**src/rtl/clock_ctrl_pkg.sv**
```systemverilog
// clock_ctrl_pkg: shared state encoding and default widths for the clock run controller
package clock_ctrl_pkg;
  typedef enum logic [1:0] {HALT = 2'd0, RUN = 2'd1, STEP = 2'd2} state_t;
  localparam int DIV_W = 8;
  localparam int STEP_W = 16;
  localparam int CNT_W = 32;
  localparam int ADDR_W = 16;
endpackage

```
**src/rtl/clock_prescaler.sv**
```systemverilog
// clock_prescaler: divide counter producing a tick when count reaches div_lat, then wrapping
module clock_prescaler #(
  parameter int DIV_W = 8
) (
  input  logic             clk,
  input  logic             rst_n,
  input  logic             clear,
  input  logic             enable,
  input  logic [DIV_W-1:0] div_lat,
  output logic             tick
);
  logic [DIV_W-1:0] count;
  always_comb tick = enable && count == div_lat;
  always_ff @(posedge clk) begin
    if (!rst_n || clear) count <= '0;
    else if (enable) count <= tick ? '0 : count + 1'b1;
  end
endmodule

```
**src/rtl/clock_run_controller.sv**
```systemverilog
// clock_run_controller: run/halt/single-step clock-enable generator for the core.
// Define CLOCK_RUN_BREAKPOINT_EN to add the PC breakpoint (cpu_pc, bp_addr, bp_hit).
module clock_run_controller
  import clock_ctrl_pkg::*;
#(
  parameter int DIV_W = clock_ctrl_pkg::DIV_W,
  parameter int STEP_W = clock_ctrl_pkg::STEP_W,
`ifdef CLOCK_RUN_BREAKPOINT_EN
  parameter int ADDR_W = clock_ctrl_pkg::ADDR_W,
`endif
  parameter int CNT_W = clock_ctrl_pkg::CNT_W
) (
  input  logic              clk,
  input  logic              rst_n,
  input  logic              run_req,
  input  logic              halt_req,
  input  logic              step_req,
  input  logic [STEP_W-1:0] step_count,
  input  logic [DIV_W-1:0]  div_ratio,
`ifdef CLOCK_RUN_BREAKPOINT_EN
  input  logic [ADDR_W-1:0] cpu_pc,
  input  logic [ADDR_W-1:0] bp_addr,
  output logic              bp_hit,
`endif
  output logic              cpu_ce,
  output logic              running,
  output logic              step_done,
  output logic [CNT_W-1:0]  ce_count
);
  state_t state, next_state;
  logic [DIV_W-1:0] div_lat, div_eff;
  logic [STEP_W-1:0] steps_left, steps_cur, steps_nxt;
  logic accept_run, accept_step, active, pre_en, tick, bp_trip;
`ifdef CLOCK_RUN_BREAKPOINT_EN
  assign bp_trip = state != HALT && cpu_ce && cpu_pc == bp_addr;
`else
  assign bp_trip = 1'b0;
`endif
  // The request cycle itself counts as prescaler phase 0, so the first pulse lands div+1 cycles later.
  always_comb begin
    accept_step = state == HALT && step_req && !halt_req;
    accept_run = state == HALT && run_req && !step_req && !halt_req;
    active = state != HALT && !halt_req && !bp_trip;
    pre_en = active || accept_run || (accept_step && step_count != '0);
    div_eff = state == HALT ? div_ratio : div_lat;
  end
  clock_prescaler #(.DIV_W(DIV_W)) u_prescaler (
    .clk     (clk),
    .rst_n   (rst_n),
    .clear   (!pre_en),
    .enable  (pre_en),
    .div_lat (div_eff),
    .tick    (tick)
  );
  always_comb begin
    steps_cur = state == HALT ? step_count : steps_left;
    steps_nxt = steps_cur - STEP_W'(tick);
    next_state = state == HALT
      ? (accept_step ? (steps_nxt == '0 ? HALT : STEP) : accept_run ? RUN : HALT)
      : (!active || (state == STEP && steps_nxt == '0)) ? HALT : state;
  end
  always_ff @(posedge clk) begin
    if (!rst_n) begin
      state <= HALT;
      cpu_ce <= 1'b0;
      running <= 1'b0;
      step_done <= 1'b0;
      ce_count <= '0;
      steps_left <= '0;
      div_lat <= '0;
    end else begin
      state <= next_state;
      cpu_ce <= tick;
      running <= next_state != HALT;
      step_done <= (accept_step || (state == STEP && active)) && steps_nxt == '0;
      ce_count <= ce_count + CNT_W'(tick);
      steps_left <= next_state == STEP ? steps_nxt : '0;
      if (accept_step || accept_run) div_lat <= div_ratio;
    end
  end
`ifdef CLOCK_RUN_BREAKPOINT_EN
  always_ff @(posedge clk) begin
    if (!rst_n) bp_hit <= 1'b0;
    else if (bp_trip) bp_hit <= 1'b1;
    else if (accept_step || accept_run) bp_hit <= 1'b0;
  end
`endif
endmodule

```
**config.mk**
```make
export PLATFORM = ihp-sg13g2
export DESIGN_NAME = clock_run_controller
export DESIGN_NICKNAME = d
export VERILOG_FILES = /design/src/rtl/clock_ctrl_pkg.sv /design/src/rtl/clock_prescaler.sv /design/src/rtl/clock_run_controller.sv
export SDC_FILE = /design/constraint.sdc
export NUM_CORES = 1
export LEC_CHECK = 0
export ABC_AREA = 1
export BUFFER_PORTS_ARGS = -buffer_cell sg13g2_buf_2
export CORE_ASPECT_RATIO = 1.4
export CORE_MARGIN = 30
export CORE_UTILIZATION = 61
export DETAILED_ROUTE_END_ITERATION = 12
export PLACE_DENSITY = 0.87
export SYNTH_ARGS = -nofsm -noshare
export SYNTH_HDL_FRONTEND = slang
export SYNTH_HIERARCHICAL = 1
export SYNTH_SLANG_ARGS = --single-unit
```
**constraint.sdc**
```tcl
create_clock -name clk -period 10.25 [get_ports clk]
set_input_delay 0.5125 -clock clk [delete_from_list [all_inputs] [get_ports clk]]
set_output_delay 0.5125 -clock clk [all_outputs]
set_load 0.1 [all_outputs]
```
==> Word-level counts from Yosys, hierarchy flattened <==
Index checks and enable logic that the tools add are counted.
{ "word_totals": {"reg_bits": 69, "latch_bits": 0, "mem_bits_rw": 0, "romBits": 0, "inputBits": 29, "out_inout_bits": 35, "word_cells": 50, "n_memories": 0} }
{ "op_classes": {"n_addsub": 3, "multipliers": 0, "n_div": 0, "magnitude_cmp": 0, "n_eq_ne": 3, "n_shift": 0, "mux": 8, "n_bitwise": 0, "n_reduce_logical": 28} }
{ "op_table": {"columns": ["operator", "n"], "rows": [
  ["32-bit by 1-bit adder with 32-bit output", 1],
  ["16-bit zero test", 1],
  ["16-bit two-way mux", 1],
  ["8-bit two-way mux", 2],
  ["16-bit nonzero test", 1],
  ["16-bit by 1-bit subtractor with 16-bit output", 1],
  ["1-bit logical AND", 11],
  ["8-bit by 1-bit adder with 8-bit output (second input constant)", 1],
  ["8-bit == test", 1],
  ["2-bit two-way mux", 4],
  ["1-bit logical OR", 6],
  ["1-bit zero test", 5],
  ["2-bit == test (second input constant)", 2],
  ["2-bit nonzero test", 2],
  ["2-bit zero test", 1],
  ["2-bit AND reduction", 1],
  ["1-bit two-way mux", 1]
]} }

==> Longest topological paths before layout <==
Gate-level depths: netlist of the first run.
{ "depth": {"depth_word": 15, "depth_mapped": 29, "depth_no_buf": 26} }

==> By module <==
The synthesis of the first run kept the hierarchy.
{ "modules_own_cells": {"columns": ["mod", "instances", "cells_each", "area_each_um2", "seq_area_each_um2"], "rows": [
  ["clock_run_controller", 1, 391, 5784.3, 2988.3],
  ["clock_prescaler", 1, 78, 987.0, 391.9]
]} }

==> Worst setup path before layout of the first run <==
OpenSTA, ideal clock, no wires.
{ "synth_path": {"path_type": "register -> register", "from": "register state[0]", "to": "register ce_count[30]", "setup_time_ns": 0.124, "t_arrival_ns": 3.341, "required_ns": 10.126, "setup_slack_ns": 6.785, "path_stages_with_launch": 26, "n_path_buf": 5, "synth_period_minus_slack_ns": 3.465, "path_cell_list": "dfrbpq_1 nor2_2 buf_4 buf_1 buf_1 buf_1 buf_1 nand2_1 o21ai_1 xnor2_1 nand2_1 nor2_1 nand3_1 inv_2 nand3_1 nor3_2 nand4_1 nor3_2 nand4_1 nor3_2 nand4_1 nor3_2 inv_2 nor2_2 a21oi_1 nor2_1"} }
{ "synth_via": {"word_cells_on_any_way": 15, "cone_classes": "add/sub (1); eq/ne (1); mux (1); reduce/logical (12)"} }
{ "synth_lines": {"columns": ["item", "line_no", "rtl"], "rows": [
  ["from (decl)", "clock_run_controller.sv:30", "state_t state, next_state;"],
  ["from (signal assigned)", "clock_run_controller.sv:72", "state <= next_state;"],
  ["2-bit zero test", "clock_run_controller.sv:45", "div_eff = state == HALT ? div_ratio : div_lat;"],
  ["8-bit two-way mux", "clock_run_controller.sv:45", null],
  ["named net div_eff[5]", "clock_run_controller.sv:31", "logic [DIV_W-1:0] div_lat, div_eff;"],
  ["8-bit == test", "clock_prescaler.sv:13", "always_comb tick = enable && count == div_lat;"],
  ["1-bit logical AND", "clock_prescaler.sv:13", null],
  ["named net tick", "clock_run_controller.sv:33", "logic accept_run, accept_step, active, pre_en, tick, bp_trip;"],
  ["32-bit by 1-bit adder with 32-bit output", "clock_run_controller.sv:76", "ce_count <= ce_count + CNT_W'(tick);"],
  ["to (signal assigned)", "clock_run_controller.sv:76", null],
  ["to (decl)", "clock_run_controller.sv:28", "output logic [CNT_W-1:0] ce_count"]
]} }
The timed path passes the listed nets, and every way through them passes these cells.
A chain may end at the register's enable or synchronous reset.

==> Final worst setup path of the first run <==
{ "layout_path": {"from": "register state[0]", "to": "register ce_count[25]"} }
{ "layout_via": {"elab_chain_len": 8, "word_cells_on_any_way": 15, "cone_classes": "add/sub (1); eq/ne (1); mux (1); reduce/logical (12)"} }
{ "layout_lines": {"columns": ["item", "line_no", "rtl"], "rows": [
  ["2-bit zero test", "clock_run_controller.sv:41, clock_run_controller.sv:42", null],
  ["1-bit logical AND (3 in series)", "clock_run_controller.sv:42", "accept_run = state == HALT && run_req && !step_req && !halt_req;"],
  ["1-bit logical OR", "clock_run_controller.sv:44", "pre_en = active || accept_run || (accept_step && step_count != '0);"],
  ["1-bit logical OR (*)", "clock_run_controller.sv:44", null],
  ["named net pre_en", "clock_run_controller.sv:33", null],
  ["1-bit logical AND (*)", "clock_prescaler.sv:13", null],
  ["named net tick", "clock_run_controller.sv:33", null],
  ["32-bit by 1-bit adder with 32-bit output (*)", "clock_run_controller.sv:76", null]
]} }
Mark *: on every way through the listed nets, which the timed path passes. The rest lies on a longest branch.

==> summary.txt, run 1 <==
Setup CP Type = flop to flop
Complex-gate fraction of the synthesized area = 8.82%
Slew Viols, Final = 0
Xor and xnor area share after synthesis = 2.79%
Largest net degree at the start of global routing = 17
First-pass GRT wire length = 21700 um
Crit path buf inv count = 5
TritonCTS clock tree = done
Core footprint = 0.0107 mm^2
Final net count = 651
Die W = 149 um
Share of layout cells above drive strength 1 = 17.1%
Largest family of logic cells by synthesized area = simple AND/OR/NAND/NOR gates
Yosys cell types = 27
Post-Place Cell Area = 0.00783 mm^2
Hold Path Class = flop to flop
Worst Setup Slack, final = 6370 ps
Post-route clock period utilization = 37.9%
Peak VDD IR = 0.769 mV
Achievable frequency = 258 MHz
Critical path required time = 10440 ps
Seq/Total Area, Yosys = 49.9%
FF-to-FF Start = state[0]
First drt pass iteration count = 4
Row cnt = 32
HPWL after detailed placement = 11500 um
Max-capacitance violation count = 0
Critical path cell sequence = nor2_2, inv_2, nor2_1, o21ai_1, inv_1, a22oi_1, inv_1, inv_2, a21oi_2, nand2_1, nor2b_1, nand3_1, inv_2, nand3_1, nor3_2, nand4_1, nor3_2, nand4_1, nor3_2, nand4_1, nor3_1, and2_1, nor2_1, nor3_1
Final setup violation count = 0
Final Non-Filler Cells = 631
Tapcells = 0
Arrival time worst endpoint = 4070 ps
Setup bufs post-CTS = 0
Worst Tran Pin Value = 416 ps
Max-fanout violation count = 1
Final WL = 14100 um
Layout area overhead = 22.3%
Fin. Hold Viols = 0
Die Area = 0.0275 mm^2
Worst-path fanout max = 7
Mapped Avg Cell Area = 14.4 um^2
Slowest-stage cell, CP = nand4_1
Post_cts resized = 0
I/O pin count = 64
PortBufs = 63
Clock Path Buffers = 2
Outcome = finished with violations
GP Congestion = 0.537
Critical path's top delay family = simple AND/OR/NAND/NOR gates
PwrDens = 74.0 mW/mm^2
Slowest Stage Delay on Critical Path = 400 ps
DRT iter0 DRCs = 240
Total CTS buffers = 17
Static Leak = 194 nW
Critical path launch point type = flop
Post-route cell area = 0.00828 mm^2
Antenna viol nets, final = 0
Post-Syn Instances = 469
Grt ovf = 0
Number of synthesized register bits = 69
Worst-Skew Late Latency = 330 ps
Ant diodes = 0
Dpl cells = 603
Post-synthesis mux area share = 0%
Commonest cells after routing, fill and taps aside = dfrbpq_1, tiehi, inv_1
Tot Pwr = 612 uW
Worst slack, placed = 6290 ps
Die Ht = 185 um
H-tree level count = 4
Antenna violations before repair = 0
Residual DRC = 0
Setup crit end kind = flop
Hold Path Origin = div_lat[0]
All-layer global routing usage = 7.06%
Via density = 5.64
Worst Setup SP = state[0]
Final min period = 3880 ps
Vias = 3561
RSZ-0062 raised after global routing = false
Initial Util = 63.0%
Hold-fix buffers, CTS = 0
Sum of negative setup slack = 0 ps
Failing checks = max-fanout violations
Root buf cell = buf_4
Fill cell count = 502
Slew headroom = 83.4%
Clk sinks = 69
Mapped Area = 0.00677 mm^2
Layout Skew = 4.76 ps
Simple-Gate Fraction of Synth Area = 31.1%
Wire per inst = 22.3 um
Reg clk slew, reported paths = 30 ps
Vias in the first global route = 3393
Synth warn = 4
==> state kept, by name, indices dropped and copies added, names as in the netlist <==
register and cells:
ce_count 32, cpu_ce 1, div_lat 8, running 1
state 2, step_done 1, steps_left 16, u_prescaler/count 8
==> area by class of cell <==
type	instances	area (um^2)	share of cell area, %
Sequential cell	69	3380	40.8
Multi-Input combinational cell	321	2890	34.9
Timing Repair Buffer	80	695	8.39
Tie cell	69	501	6.05
Clock buffer	17	392	4.73
Inverter	64	363	4.38
Clock inverter	11	59.9	0.723
==> kinds of logic (layout without fill, tap and decap cells) <==
kind of cell | count (synthesis) | after routing
buffers and inverters | 77 | 172
AO/OA/AOI/OAI | 65 | 65
flip-flops | 69 | 69
AND/OR/NAND/NOR | 243 | 243
other | 2 | 69
XOR/XNOR | 13 | 13
==> path summary, 6_finish.rpt <==
check / end / slack [ps] / cells after the start
worst max-delay path: ce_count[25] / 6370 / 24
worst min-delay path: div_lat[0] / 300 / 2
worst max register to register: ce_count[25] / 6370 / 24
worst min register to register: div_lat[0] / 300 / 2
==> metrics by stage <==
stage | hold slack (ps) | utilization, %
finish | 298 | 77.1
global route | 310 | 77.1
CTS | 299 | 77.1
detailed placement | 286 | 72.9
global placement | 281 | 72.9
floorplan | 271 | -
==> per-layer routing <==
metal,global-route usage (%),routed length [um],part of all wire [%]
Metal2,19.9,8050,57
Metal3,9.45,5420,39
Metal4,0.0656,576,4.1
Metal5,0,12,0.085
==> power breakdown <==
| part | internal, mW | switching, mW | total (mW) |
|---|---|---|---|
| clock network | 0.121 | 0.0754 | 0.196 |
| registers | 0.371 | 0.00137 | 0.373 |
| logic | 0.0149 | 0.0283 | 0.0433 |
==> tightest hold or removal path, stage by stage, from the launching register on <==
cell and delay, ps:
dfrbpq_1 170, inv_1 40, a21oi_1 50
==> cells in the mapped netlist <==
library cell / count / share of area [%]
nand3_1: 16 / 2.1
dfrbpq_1: 69 / 50
o21ai_1: 34 / 4.6
and3_1: 1 / 0.19
buf_4: 2 / 0.43
xnor2_1: 10 / 2.1
nand2_1: 56 / 6.0
buf_8: 1 / 0.35
nor3_2: 7 / 1.7
and2_1: 4 / 0.54
nor4_1: 6 / 0.96
nand2_2: 2 / 0.32
a21oi_1: 29 / 3.9
nand4_1: 9 / 1.4
xor2_1: 3 / 0.64
buf_1: 10 / 1.1
nor2_1: 61 / 6.5
nor3_1: 37 / 5.0
nor2b_2: 4 / 0.75
nor2b_1: 22 / 2.9
a21oi_2: 1 / 0.21
tiehi: 2 / 0.21
inv_2: 8 / 0.86
nand2b_1: 12 / 1.6
nor2_2: 6 / 0.96
inv_1: 56 / 4.5
a22oi_1: 1 / 0.16
(Power assumes the default switching activity.)
==> run 2: changes to the inputs <==
Settings changed: CORE_UTILIZATION 61 to 57, PLACE_DENSITY 0.87 to 0.82.
Clock period 10.25 ns to 3.6 ns, I/O delays scaled along.
==> summary.txt, run 2 (synthesis gave the netlist of run 1 again) <==
Initial Util = 57.5% (was 63.0%)
HPWL after detailed placement = 10900 um (was 11500 um)
Achievable frequency = 302 MHz (was 258 MHz)
Arrival time worst endpoint = 3520 ps (was 4070 ps)
Core footprint = 0.0118 mm^2 (was 0.0107 mm^2)
All-layer global routing usage = 6.45% (was 7.06%)
Final Non-Filler Cells = 652 (was 631)
Layout area overhead = 24.8% (was 22.3%)
Setup CP Type = flop to flop (unchanged)
Vias in the first global route = 3300 (was 3393)
Sequential Power Share = 60.9% (about the same)
Internal power = 1.44 mW (was 507 uW)
Dpl cells = 604 (was 603)
Hold Path Class = input port to flop (was flop to flop)
Largest net degree at the start of global routing = 17 (unchanged)
Wire per inst = 21.0 um (was 22.3 um)
Slew Viols, Final = 0 (unchanged)
Worst Setup Slack, final = 288 ps (was 6370 ps)
Critical Path Most Common Cell = inv_2
Share of layout cells above drive strength 1 = 17.5% (was 17.1%)
PortBufs = 63 (unchanged)
Static Leak = 254 nW (was 194 nW)
Die Area = 0.0287 mm^2 (was 0.0275 mm^2)
Tapcells = 0 (unchanged)
H-tree level count = 4 (unchanged)
Antenna viol nets, final = 0 (unchanged)
Clk sinks = 69 (unchanged)
Critical path required time = 3810 ps (was 10440 ps)
Die Ht = 189 um (was 185 um)
Part of the power in combinational logic = 7.0% (was 7.1%)
Final min period = 3310 ps (was 3880 ps)
Worst r2r path cells = 27 (was 24)
Total CTS buffers = 17 (unchanged)
Root buf cell = buf_4 (unchanged)
Max-capacitance violation count = 0 (unchanged)
Hold path depth = 3 (was 2)
Peak VDD IR = 1.94 mV (was 0.769 mV)
Slowest-stage cell, CP = dfrbpq_1 (was nand4_1)
Hold-fix buffers, CTS = 0 (unchanged)
Failing checks = max-fanout violations (unchanged)
TritonCTS clock tree = done (unchanged)
Max-fanout violation count = 1 (unchanged)
Max FFs per register = 32 (unchanged)
Setup crit end kind = flop (unchanged)
PwrDens = 206 mW/mm^2 (was 74.0 mW/mm^2)
Clock Path Buffers = 2 (unchanged)
Residual DRC = 0 (unchanged)
DRT iter0 DRCs = 231 (was 240)
Final setup violation count = 0 (unchanged)
Slowest Stage Delay on Critical Path = 210 ps (was 400 ps)
Antenna violations before repair = 0 (unchanged)
Fin. Hold Viols = 0 (unchanged)
Grt ovf = 0 (unchanged)
Commonest cells after routing, fill and taps aside = dfrbpq_1, tiehi, buf_2 (was dfrbpq_1, tiehi, inv_1)
Fill cell count = 552 (was 502)
Worst-path fanout max = 7 (unchanged)
Clk network pwr share = 32.1% (was 32.0%)
Post-route cell area = 0.00845 mm^2 (was 0.00828 mm^2)
Sum of negative setup slack = 0 ps (unchanged)
Final WL = 13700 um (was 14100 um)
Reg with most FFs = ce_count (unchanged)
Final net count = 672 (was 651)
GP Congestion = 0.545 (was 0.537)
Layout Skew = 3.29 ps (was 4.76 ps)
Slew headroom = 90.2% (was 83.4%)
I/O pin count = 64 (unchanged)
Die W = 152 um (was 149 um)
Via density = 5.31 (was 5.64)
Tot Pwr = 1.74 mW (was 612 uW)
Worst-Skew Late Latency = 330 ps (about the same)
Sw frac = 17.2% (about the same)
Ant diodes = 0 (unchanged)
Vias = 3460 (was 3561)
Outcome = finished with violations (unchanged)
Critical path launch point type = flop (unchanged)
Worst slack, placed = 114 ps (was 6290 ps)
Switch Pwr = 300 uW (was 105 uW)
Biggest regs = ce_count x32, steps_left x16 (unchanged)
Post-route clock period utilization = 92.0% (was 37.9%)
Reg clk slew, reported paths = 30 ps (about the same)
Row cnt = 34 (was 32)
First-pass GRT wire length = 21000 um (was 21700 um)
Worst Tran Pin Value = 245 ps (was 416 ps)
First drt pass iteration count = 4 (unchanged)
Post-Place Cell Area = 0.00783 mm^2 (about the same)
[run 2: final timing paths]
kind / startpoint / to / slack [ps]
max: state[0] / ce_count[30] / 290
min: rst_n / ce_count[13] / 50
min reg2reg: div_lat[3] / div_lat[3] / 300
max reg2reg: state[0] / ce_count[30] / 290
[run 2: final cells by class]
class / instances / area [um^2] / area share [%]
sequential: 69 / 3380 / 40.0
inverter: 64 / 365 / 4.32
timing repair buffer: 101 / 862 / 10.2
multi-input combinational: 321 / 2890 / 34.2
clock buffer: 17 / 392 / 4.64
clock inverter: 11 / 59.9 / 0.709
tie: 69 / 501 / 5.93
[run 2: worst max-delay path: cells and delay by family (launching register included)]
kind	cells	cell delay, ps
compound gates	3	250
buf+inv	7	610
flops	1	210
simple gates	17	2130
[run 2: power groups by stage]
stage	clock [mW]	sequential, mW	combinational [mW]
after CTS	0.568	1.06	0.120
after detailed placement	0	1.07	0.119
final	0.560	1.06	0.123
after floorplan	0	1.07	0.0837
after global placement	0	1.07	0.116
after global routing	0.603	1.06	0.137
[run 2: metal layers]
| layer | GRT usage, % | up-vias | wire (um) |
|---|---|---|---|
| Metal5 | 0 | - | 0 |
| Metal4 | 0.251 | 0 | 627 |
| Metal1 | - | 1858 | - |
| Metal3 | 9.24 | 115 | 5260 |
| Metal2 | 17.3 | 1487 | 7820 |
[run 2: repair_timing]
action / 4_1_cts / 5_1_grt
resized for setup: 0 / 3
setup buffers: 0 / 20
setup endpoints to repair: 0 / 31
[run 2: per-stage QoR]
stage               hold slack [ps]  utilization [%]
global route                   20.9             71.7
detailed placement              290             66.5
floorplan                       271                -
global placement                285             66.5
CTS                            37.5             70.3
finish                         47.0             71.7
==> run 3: changes to the inputs <==
Settings changed: HOLD_SLACK_MARGIN set to 0.05, PLACE_DENSITY 0.82 to 0.8.
==> summary.txt, run 3 (synthesis gave the netlist of run 1 again) <==
Outcome = finished with violations (unchanged)
Failing checks = max-fanout violations (unchanged)
TritonCTS clock tree = done (unchanged)
Vias = 3591 (was 3460)
DRT iter0 DRCs = 208 (was 231)
Clk sinks = 69 (unchanged)
Ant diodes = 0 (unchanged)
Slowest-stage cell, CP = nand4_1 (was dfrbpq_1)
Post-route clock period utilization = 95.8% (was 92.0%)
PwrDens = 205 mW/mm^2 (was 206 mW/mm^2)
Final WL = 14400 um (was 13700 um)
Initial Util = 57.5% (unchanged)
First-pass GRT wire length = 21500 um (was 21000 um)
Fill cell count = 563 (was 552)
Commonest cells after routing, fill and taps aside = dfrbpq_1, tiehi, inv_1, buf_2, nor2_1 (was dfrbpq_1, tiehi, buf_2)
Reg clk slew, reported paths = 30 ps (about the same)
Wire per inst = 21.8 um (was 21.0 um)
Max FFs per register = 32 (unchanged)
Achievable frequency = 290 MHz (was 302 MHz)
Tapcells = 0 (unchanged)
Crit Reg-Reg Endpoint = ce_count[12] (was ce_count[30])
Hold_ws = 67.0 ps (was 47.0 ps)
Total CTS buffers = 17 (unchanged)
Critical path required time = 3800 ps (was 3810 ps)
Worst-Skew Late Latency = 330 ps (about the same)
Static Leak = 245 nW (was 254 nW)
HPWL after detailed placement = 11300 um (was 10900 um)
Hold Path Class = input port to flop (unchanged)
Biggest regs = ce_count x32, steps_left x16 (unchanged)
Die Ht = 189 um (unchanged)
Die W = 152 um (unchanged)
Core footprint = 0.0118 mm^2 (unchanged)
Slowest Stage Delay on Critical Path = 230 ps (was 210 ps)
Worst r2r path cells = 32 (was 27)
Row cnt = 34 (unchanged)
Peak VDD IR = 4.10 mV (was 1.94 mV)
Slew headroom = 88.6% (was 90.2%)
FF-to-FF Start = state[0] (unchanged)
Root buf cell = buf_4 (unchanged)
Slew Viols, Final = 0 (unchanged)
Hold Path Origin = div_ratio[2] (was rst_n)
DR WL Metal3 = 5420 um (was 5260 um)
Setup CP Type = flop to flop (unchanged)
Die Area = 0.0287 mm^2 (unchanged)
Max-fanout violation count = 1 (unchanged)
Final setup violation count = 0 (unchanged)
Final net count = 681 (was 672)
Tot Pwr = 1.75 mW (was 1.74 mW)
H-tree level count = 4 (unchanged)
Via density = 5.43 (was 5.31)
Setup crit end kind = flop (unchanged)
Arrival time worst endpoint = 3650 ps (was 3520 ps)
I/O pin count = 64 (unchanged)
First drt pass iteration count = 4 (unchanged)
Largest net degree at the start of global routing = 17 (unchanged)
Worst-path fanout max = 8 (was 7)
Register area = 0.00338 mm^2 (unchanged)
Layout Skew = 5.06 ps (was 3.29 ps)
Vias in the first global route = 3288 (was 3300)
GP Congestion = 0.556 (was 0.545)
Wire length on Metal4 = 594 um (was 627 um)
PortBufs = 63 (unchanged)
Final min period = 3450 ps (was 3310 ps)
Critical path launch point type = flop (unchanged)
Grt ovf = 0 (unchanged)
Setup crit end = ce_count[12] (was ce_count[30])
Antenna viol nets, final = 0 (unchanged)
Clock Path Buffers = 2 (unchanged)
Antenna violations before repair = 0 (unchanged)
Share of layout cells above drive strength 1 = 17.1% (was 17.5%)
All-layer global routing usage = 6.64% (was 6.45%)
Worst Tran Pin Value = 285 ps (was 245 ps)
Max-capacitance violation count = 0 (unchanged)
Reg with most FFs = ce_count (unchanged)
Reg2reg setup slack = 150 ps (was 290 ps)
Fin. Hold Viols = 0 (unchanged)
DRT Metal2 WL = 8400 um (was 7820 um)
Layout area overhead = 26.1% (was 24.8%)
Multi-input logic area = 0.00289 mm^2 (unchanged)
Worst Setup SP = state[0] (unchanged)
Critical Path Most Common Cell = buf_1 (was inv_2)
Residual DRC = 0 (unchanged)
==> run 3: cell types whose count changed in the layout (fill, tap and decap cells not counted), sizes merged <==
cell         previous run  this run
buf                   118       124
dlygate4sd3             0         3
==> run 3: worst min-delay path by stage <==
stage	end	slack (ps)	cells past startpoint
2_1_floorplan	div_lat[0]	270	2
3_3_place_gp	ce_count[30]	280	2
3_5_place_dp	ce_count[30]	280	2
4_1_cts	div_lat[1]	50	3
5_1_grt	div_lat[1]	50	3
6_report	div_lat[2]	70	3
==> run 3: metal layers <==
| layer | GRT usage [%] | up-vias | part of all wire [%] |
|---|---|---|---|
| Metal1 | - | 1871 | - |
| Metal3 | 8.93 | 102 | 38 |
| Metal4 | 0.0314 | 0 | 4.1 |
| Metal5 | 0 | - | 0 |
| Metal2 | 18.8 | 1618 | 58 |
==> run 3: what timing repair did <==
action                                 in CTS  in global routing
setup buffers                               0                 25
resized for setup                           0                  0
setup endpoints to repair                   0                 32
hold buffers                                2                  1
endpoints found under the hold margin       2                  1
==> run 3: where the power goes <==
group / internal [mW] / switching (mW) / total [mW]
Clock: 0.344 / 0.214 / 0.558
Sequential: 1.06 / 0.00383 / 1.06
Combinational: 0.0456 / 0.0813 / 0.127
==> run 3: worst max-delay path, delay by kind of cell, from the launching register on <==
family                 cells  cell delay (ps)
AO/OA/AOI/OAI              1               70
XOR/XNOR                   1              120
buffers and inverters     18             1550
flip-flops                 1              200
AND/OR/NAND/NOR           12             1370
==> run 3: final cells by class <==
| cell class | count | area share (%) |
|---|---|---|
| flip-flops and latches | 69 | 39.6 |
| multi-input cells | 321 | 33.8 |
| repair buffers | 110 | 11.2 |
| tie cells | 69 | 5.86 |
| clock buffers | 17 | 4.59 |
| inverters | 64 | 4.25 |
| clock inverters | 11 | 0.701 |
==> run 3: metrics by stage <==
stage | cell area, um^2 | setup slack, ps | util [%] | std cells | TNS, ps
floorplan | 7260 | 135 | - | 536 | 0
global placement | 7840 | 350 | 66.6 | 605 | 0
detailed placement | 7840 | 102 | 66.6 | 605 | 0
CTS | 8330 | 76.4 | 70.7 | 635 | 0
global route | 8540 | -116 | 72.5 | 661 | -489
finish | 8540 | 152 | 72.5 | 661 | 0
